<file path="src/rtl/atp_payment_accumulator.sv">
// Payment accumulator for the ATP controller: totals accepted notes against
// the bill due and issues a validate, or a refund on cancel/timeout.
module atp_payment_accumulator #(
   parameter int AMT_W       = 16,
   parameter int TIMEOUT_CYC = 1000
) (
   input  logic             clk,
   input  logic             rst,
   input  logic             start,
   input  logic [AMT_W-1:0] due_amount,
   input  logic             cancel,
   input  logic             note_valid,
   input  logic [AMT_W-1:0] note_value,
   output logic             note_ready,
   output logic             note_reject,
   output logic [AMT_W-1:0] paid_total,
   output logic             validate_payment,
   output logic             payment_failed,
   output logic [AMT_W-1:0] change_amount,
   output logic [AMT_W-1:0] refund_amount,
   output logic             busy
);

   localparam int TW = (TIMEOUT_CYC > 2) ? $clog2(TIMEOUT_CYC) : 1;
   localparam logic [TW-1:0] LAST = TW'(TIMEOUT_CYC - 1);

   typedef enum logic [1:0] {
      IDLE,
      COLLECT,
      PAID,
      REFUND
   } state_t;

   state_t           state_q;
   state_t           state_d;
   logic [AMT_W-1:0] due_q;
   logic [AMT_W-1:0] due_d;
   logic [TW-1:0]    timer_q;
   logic [TW-1:0]    timer_d;
   logic [AMT_W-1:0] total_d;
   logic [AMT_W-1:0] change_d;
   logic [AMT_W-1:0] refund_d;
   logic             reject_d;
   logic             take;
   logic [AMT_W:0]   sum;

   assign take = note_valid && note_ready;
   assign sum  = {1'b0, paid_total} + {1'b0, note_value};

   always_comb begin
      state_d  = state_q;
      due_d    = due_q;
      timer_d  = timer_q;
      total_d  = paid_total;
      change_d = change_amount;
      refund_d = refund_amount;
      reject_d = 1'b0;
      unique case (state_q)
         IDLE: begin
            if (start && due_amount != '0) begin
               due_d    = due_amount;
               total_d  = '0;
               timer_d  = '0;
               change_d = '0;
               refund_d = '0;
               state_d  = COLLECT;
            end
         end
         COLLECT: begin
            if (cancel) begin
               // a note colliding with cancel is handed back, not banked
               reject_d = take;
               refund_d = paid_total;
               state_d  = REFUND;
            end else if (take) begin
               timer_d = '0;
               if (note_value == '0 || sum[AMT_W]) begin
                  reject_d = 1'b1;
               end else begin
                  total_d = sum[AMT_W-1:0];
                  if (sum[AMT_W-1:0] >= due_q) begin
                     change_d = sum[AMT_W-1:0] - due_q;
                     state_d  = PAID;
                  end
               end
            end else if (timer_q == LAST) begin
               refund_d = paid_total;
               state_d  = REFUND;
            end else begin
               timer_d = timer_q + TW'(1);
            end
         end
         PAID:    state_d = IDLE;
         REFUND:  state_d = IDLE;
         default: state_d = IDLE;
      endcase
   end

   always_ff @(posedge clk) begin
      if (rst) begin
         state_q          <= IDLE;
         due_q            <= '0;
         timer_q          <= '0;
         paid_total       <= '0;
         change_amount    <= '0;
         refund_amount    <= '0;
         note_ready       <= 1'b0;
         note_reject      <= 1'b0;
         validate_payment <= 1'b0;
         payment_failed   <= 1'b0;
         busy             <= 1'b0;
      end else begin
         state_q          <= state_d;
         due_q            <= due_d;
         timer_q          <= timer_d;
         paid_total       <= total_d;
         change_amount    <= change_d;
         refund_amount    <= refund_d;
         note_ready       <= (state_d == COLLECT);
         note_reject      <= reject_d;
         validate_payment <= (state_d == PAID);
         payment_failed   <= (state_d == REFUND);
         busy             <= (state_d != IDLE);
      end
   end

endmodule

</file>
<file path="config.mk">
export PLATFORM = asap7
export DESIGN_NAME = atp_payment_accumulator
export DESIGN_NICKNAME = d
export VERILOG_FILES = /design/src/rtl/atp_payment_accumulator.sv
export SDC_FILE = /design/constraint.sdc
export NUM_CORES = 1
export LEC_CHECK = 0
export BUFFER_PORTS_ARGS = -buffer_cell BUFx2_ASAP7_75t_R
export CAP_MARGIN = 10
export CORE_UTILIZATION = 30
export CORNER = BC
export DETAILED_ROUTE_END_ITERATION = 6
export MAX_ROUTING_LAYER = M5
export PLACE_DENSITY = 0.54
export RECOVER_POWER = 100
export SETUP_SLACK_MARGIN = 50.0
export SLEW_MARGIN = 30
export SYNTH_ARGS = -nofsm -noshare
export SYNTH_HDL_FRONTEND = slang
export SYNTH_SLANG_ARGS = --single-unit
</file>
<file path="constraint.sdc">
# times in ps, capacitances in fF
create_clock -name clk -period 530 [get_ports clk]
set_input_delay 26.5 -clock clk [delete_from_list [all_inputs] [get_ports clk]]
set_output_delay 26.5 -clock clk [all_outputs]
set_load 2 [all_outputs]
</file>
==> results.toml, run 1 <==
[detailed_routing]
route.m3.wl_um = 995
wirelength_um = 2090
wl_per_cell_um = 2.28
dr_wl_m4_um = 109
ant_nets = 0
drt_iter0_markers = 119
vias = 6469
via_per_inst = 7.05
drt_pre_antenna_iters = 4
drc_errors = 0
wl_m2_um = 910

[die]
die_y_um = 18.7
rows = 61
start_util_pct = 30.5
fp.dieArea_sq_um = 350
io_pins = 90
die_x_um = 18.7
core_sq_um = 275

[critical_path]
arrival_ps = 522
startpoint = "paid_total[0]$_SDFFE_PP0P_"
crit_path_max_fanout = 5
slowest_delay_ps = 44
reg2reg_setup_slack_ps = 51
r2r-start = "paid_total[0]$_SDFFE_PP0P_"
cp_common_cell = "FAx1"
path_class = "reg -> reg"
path_cells = "INVx1 > AND2x4 > FAx1 > INVx1 > FAx1 > FAx1 > INVx1 > FAx1 > OR2x2 > OA31x2 > AND3x1 > OA221x2 > OA22x2 > AO21x1 > AO21x1 > AO221x1 > BUFx4 > BUFx2 > BUFx2 > NOR2x1 > OA21x2"
cp.required_ps = 573
cp-end-kind = "flip-flop"
crit_slowest_cell = "DFFHQNx1"
cp-start-kind = "flip-flop"
ff2ff_path_depth = 21

[clocking]
numCtsBuffers = 9
cts_max_path_buffers = 2
cts_tree = "built"
cts-root-buf = "BUFx4"
h-tree-depth = 3
cts.sinks = 81
clk_pin_slew_ps = 22
clk_latency_ps = 51

[yosys]
yosys_warnings = 1
ys_async_sr_fraction_pct = 0
syn-cell-area_sq_um = 83.9
synth_area_per_cell_sq_um = 0.122
synth_area_leaders = "DFFHQNx1 (28%), XNOR2x2 (6.9%), AND3x1 (6.6%), AND2x2 (6.2%), OA21x2 (6.1%)"
ys_ff_latch = 81
synth_top_cell_area_share_pct = 28.2
ys.flop_type = "DFFHQNx1"
synthCells = 688
syn_nets = 729
yosysSeqAreaShare_pct = 28.2
yosysTopAreaCell = "DFFHQNx1"
ys_types = 48

[min_path]
hold_depth = 3
hold_path_class = "in -> reg"
min_from = "cancel"

[placed_design]
place.gp.congestion = 0.615
pre_cts_slack_ps = 46.7
dp_hpwl_um = 1550
numPortBuffers = 89

[cells_and_area]
finalNetCount = 832
fin_util_pct = 35.1
drive_gt1_share_pct = 46.6
syn_to_final_growth_pct = 15.1
fillCellCount = 1397
antenna_cells = 0

[timing]
finalClockSkew_ps = 3.96
max_freq_mhz = 2090
min_period_over_period_pct = 90.4
worstMarginPinSlew_ps = 184
fin_setup_tns_ps = 0
hold_violations = 0
relSlewSlack_pct = 42.5
period_minus_slack_ps = 479
setup_viol = 0
final.setup.worst_slack_ps = 50.7
grt_setup_unrepaired = "yes"
drv_slew = 0

[global_routing]
grt-ovfl-total = 0
grt_pass1_wl_um = 3090
grt_pass1_vias = 5792
grt_max_degree = 46
grt_use_total_pct = 9.18

[pwr]
ir_worst_vdd_mv = 1.83
power_leakage_nw = 65.4
powerDensity_nw_per_um2 = 7100

[job]
drv_cap = 0

[status]
status = "completed"
-- worst paths after layout --
check	end
setup / recovery	change_amount[6]$_SDFFE_PP0P_
hold reg to reg	timer_q[1]$_SDFFE_PP0P_
hold / removal	validate_payment$_SDFF_PP0_
setup reg to reg	change_amount[6]$_SDFFE_PP0P_
-- logic make-up after synthesis --
| family | synth area share (%) |
|---|---|
| AND/OR/NAND/NOR | 29.0 |
| AO/OA/AOI/OAI | 23.1 |
| buffers and inverters | 7.27 |
| flip-flops | 28.2 |
| XOR/XNOR | 9.77 |
| adder cells (fa/ha/maj) | 2.69 |
-- state kept, by name, summed over array words and instances, names as in the netlist --
register	count
busy	1
change_amount	16
due_q	16
note_ready	1
note_reject	1
paid_total	16
payment_failed	1
refund_amount	16
state_q	2
timer_q	10
validate_payment	1
-- Yosys cell counts, types with 6 or more instances --
| master | n |
|---|---|
| AND2x2 | 59 |
| AND3x1 | 63 |
| AND4x1 | 9 |
| AO21x1 | 29 |
| AO221x1 | 6 |
| AO22x1 | 10 |
| AOI211x1 | 6 |
| BUFx2 | 20 |
| DFFHQNx1 | 81 |
| INVx1 | 76 |
| INVx2 | 6 |
| MAJx2 | 11 |
| NAND2x1 | 43 |
| NOR2x1 | 29 |
| OA211x2 | 28 |
| OA21x2 | 50 |
| OAI21x1 | 10 |
| OR2x2 | 23 |
| OR3x1 | 17 |
| OR4x1 | 8 |
| XNOR2x2 | 36 |
| XOR2x2 | 14 |
-- layout by cell type (no fill, tap or decap), types with 6 or more instances in the layout --
cell type,Yosys,final
AND2x2,59,58
AO221x1,6,6
AO21x1,29,29
MAJx2,11,11
OAI21x1,10,10
OA211x2,28,28
NOR2x1,29,28
DFFHQNx1,81,81
AND4x1,9,9
INVx1,76,82
AO22x1,10,10
BUFx3,2,7
OR4x1,8,8
XOR2x2,14,14
OA21x2,50,50
BUFx4,0,10
OR3x1,17,17
AOI211x1,6,6
OR2x2,23,23
BUFx2,20,108
NAND2x1,43,43
AND3x1,63,63
XNOR2x2,36,36
-- critical path: cells and delay by family (launching register included) --
family	cells	cell delay, ps
flip-flops	1	44
AND/OR/NAND/NOR	4	59
buffers and inverters	6	112
AO/OA/AOI/OAI	7	142
adder cells (fa/ha/maj)	4	111
-- stage by stage --
stage               area [sq um]  instances  hold slack, ps  total power [mW]
finish                      96.5        918            3.43             0.685
global route                96.5        918            2.13             0.707
CTS                         95.0        903            1.65             0.677
detailed placement          91.8        875            47.1             0.524
global placement            91.8        875            47.3             0.524
floorplan                   83.9        688            37.6             0.489
-- layer usage --
layer  share of wire (%)  vias up  global-route usage (%)
M3                    48      263                    14.0
M5                   3.6        0                    1.93
M7                     0        -                       -
M1                     -     2568                       -
M4                   5.2       76                    1.50
M2                    44     3562                    16.9
M6                     0        0                       -
-- power breakdown --
group / total (mW) / switching (mW) / internal (mW)
Sequential: 0.259 / 0.0120 / 0.247
Clock: 0.157 / 0.104 / 0.0532
Combinational: 0.269 / 0.134 / 0.134
Total: 0.685 / 0.250 / 0.435
-- repair_timing --
action | CTS | global route
hold endpoints to repair | 16 | 0
gates cloned | 0 | 2
hold buffers | 12 | 0
resized for setup | 0 | 14
pin swaps | 1 | 12
setup buffers | 0 | 13
endpoints found under the setup margin | 1 | 16
-- cell type report --
| cell class | instances | area, sq um | share of cell area, % |
|---|---|---|---|
| repair buffers | 119 | 9.14 | 9.47 |
| clock inverters | 7 | 1.40 | 1.45 |
| well taps | 122 | 3.56 | 3.69 |
| inverters | 82 | 3.59 | 3.72 |
| multi-input cells | 498 | 54.3 | 56.2 |
| clock buffers | 9 | 0.919 | 0.952 |
| flip-flops and latches | 81 | 23.6 | 24.5 |
Power figures use the tool's default switching activity.
==> inputs of run 2 (changes only) <==
ABC_AREA = 1   (was default)
CORE_MARGIN = 0.75   (was default)
CORE_UTILIZATION = 60   (was 30)
PLACE_DENSITY = 0.88   (was 0.54)
==> results.toml, run 2 <==
[global_routing]
grt-ovfl-total = 0
grt_max_degree = 48
grt_use_total_pct = 15.3
grt_pass1_wl_um = 2980
grt_pass1_vias = 6531

[yosys]
yosys_warnings = 1
synth_top_cell_area_share_pct = 25.0
synth.most_common_cell = "INVx1"
ys_types = 36
synth_area_leaders = "DFFHQNx1 (25%), NAND2x1 (9.3%), OAI21x1 (9.0%), AOI21x1 (8.4%), NOR2x1 (6.8%)"
ys_top_cells_by_count = "INVx1 (144), NAND2x1 (100), DFFHQNx1 (81), NOR2x1 (73), OAI21x1 (73)"
syn_nets = 883
synthCells = 842
syn-cell-area_sq_um = 94.5
ys_ff_latch = 81
yosysTopAreaCell = "DFFHQNx1"
ys.flop_type = "DFFHQNx1"
yosysSeqAreaShare_pct = 25.0
synth_area_per_cell_sq_um = 0.112
ys_async_sr_fraction_pct = 0

[cells_and_area]
fin_area_sq_um = 104
final-seq-area_sq_um = 23.6
fillCellCount = 840
mostFrequentLayoutCells = "INVx1 (150), BUFx2 (103), NAND2x1 (100)"
antenna_cells = 0
drive_gt1_share_pct = 29.9
syn_to_final_growth_pct = 10.5
finalNetCount = 971
multi_input_area_sq_um = 61.1
final_common_cell = "INVx1"
fin_cells = 1027

[timing]
hold_violations = 0
setup_viol = 0
fin_setup_tns_ps = 0
timing.hold.ws_ps = 2.80
relSlewSlack_pct = 52.2
max_freq_mhz = 2250
drv_slew = 0
period_minus_slack_ps = 445
min_period_over_period_pct = 83.9
finalClockSkew_ps = 3.68
grt_setup_unrepaired = "no"
worstMarginPinSlew_ps = 153

[critical_path]
crit_family = "adder cells"
arrival_ps = 482
path_class = "reg -> reg"
reg2reg_setup_slack_ps = 85
ff2ff_path_depth = 18
crit_slowest_cell = "BUFx2"
r2r_end = "change_amount[2]$_SDFFE_PP0P_"
r2r-start = "paid_total[1]$_SDFFE_PP0P_"
cp.required_ps = 567
crit_cells = 18
cp_common_cell = "AOI21x1"
slowest_delay_ps = 56
cp-end-kind = "flip-flop"
crit_path_max_fanout = 16
cp-start-kind = "flip-flop"
path_cells = "INVx1 > FAx1 > INVx1 > FAx1 > FAx1 > INVx1 > FAx1 > AOI21x1 > AOI21x1 > AOI21x1 > OAI21x1 > AOI21x1 > OAI21x1 > NAND2x2 > AOI21x1 > BUFx2 > NAND2x1 > AOI21x1"
crit_buf_inv = 4

[clocking]
clk_latency_ps = 50
cts_tree = "built"
numCtsBuffers = 9
clk_pin_slew_ps = 21
cts_max_path_buffers = 2
h-tree-depth = 3
cts.sinks = 81
cts-root-buf = "BUFx4"

[detailed_routing]
via_per_inst = 6.86
wirelength_um = 1850
wl_per_cell_um = 1.80
ant_nets = 0
vias = 7049
drt_iter0_markers = 104
drc_errors = 0
drt_pre_antenna_iters = 4

[pwr]
ir_worst_vdd_mv = 2.73
powerDensity_nw_per_um2 = 9890
power_leakage_nw = 64.9

[min_path]
hold_depth = 3
min_from = "due_amount[15]"
holdPathEnd = "due_q[15]$_SDFFE_PP0P_"
hold_path_class = "in -> reg"

[placed_design]
placedInstanceArea_sq_um = 102
numPortBuffers = 89
place.gp.congestion = 0.627
dp_hpwl_um = 1480
placed_cells = 998

[die]
io_pins = 90
rows = 46
core_sq_um = 156
fp.dieArea_sq_um = 197
start_util_pct = 60.7
die_y_um = 14.0
die_x_um = 14.0

[status]
status = "completed"

[job]
drv_cap = 0
run 2: cell types whose count changed in the layout (fill, tap and decap cells not counted), sizes merged, moves of 28 or more:
cell   change
AND2      -35
INV       +81
NAND2     +73
OAI21     +63
XNOR2     -28
NOR2      +52
AOI21     +63
AND3      -34
run 2: cell families (layout without fill, tap and decap cells):
logic type	after synthesis	count (layout)	synth area share, %
buffers and inverters	191	284	10.4
adder cells (fa/ha/maj)	5	5	1.00
AO/OA/AOI/OAI	251	251	29.2
AND/OR/NAND/NOR	285	285	29.5
flip-flops	81	81	25.0
XOR/XNOR	29	29	4.92
run 2: what timing repair did:
item	in CTS	in global routing
hold buffers	2	9
endpoints found under the hold margin	2	9
setup buffers	0	0
resized for setup	0	0
run 2: layout make-up:
cell class / count / share of cell area (%)
Tap cell: 92 / 2.57
Clock buffer: 11 / 1.21
Clock inverter: 5 / 0.433
Multi-Input combinational cell: 570 / 58.5
Inverter: 162 / 7.02
Sequential cell: 81 / 22.6
Timing Repair Buffer: 106 / 7.67
run 2: layer usage:
metal  GRT usage [%]  wire length, um  part of all wire [%]
M3              24.3              937                    51
M5              3.68               79                   4.3
M6                 -                0                     0
M7                 -                0                     0
M2              26.9              701                    38
M4              2.07              134                   7.2
run 2: metrics by stage:
stage	util [%]	power (mW)	worst slack [ps]
finish	67.1	1.03	85.2
floorplan	-	0.813	142
detailed placement	65.3	0.884	126
global route	67.1	1.07	64.8
CTS	66.5	1.03	125
global placement	65.3	0.879	134
run 2: how the worst max path moves through the flow:
| stage | from | endpoint | slack, ps |
|---|---|---|---|
| after floorplan | paid_total[1]$_SDFFE_PP0P_ | change_amount[10]$_SDFFE_PP0P_ | 142 |
| after global placement | paid_total[1]$_SDFFE_PP0P_ | change_amount[0]$_SDFFE_PP0P_ | 134 |
| after detailed placement | paid_total[1]$_SDFFE_PP0P_ | change_amount[2]$_SDFFE_PP0P_ | 126 |
| after CTS | paid_total[1]$_SDFFE_PP0P_ | change_amount[2]$_SDFFE_PP0P_ | 125 |
| after global routing | paid_total[1]$_SDFFE_PP0P_ | change_amount[2]$_SDFFE_PP0P_ | 65 |
| final | paid_total[1]$_SDFFE_PP0P_ | change_amount[2]$_SDFFE_PP0P_ | 85 |
run 2: worst min-delay path, delay by kind of cell:
| kind | cells | cell delay [ps] |
|---|---|---|
| AO/OA/AOI/OAI | 2 | 27 |
| buffers and inverters | 1 | 11 |
run 2: report_power, final:
group	internal (mW)	total, mW	switching (mW)
combinational	0.221	0.585	0.364
clock	0.0645	0.155	0.0909
sequential	0.270	0.293	0.0222
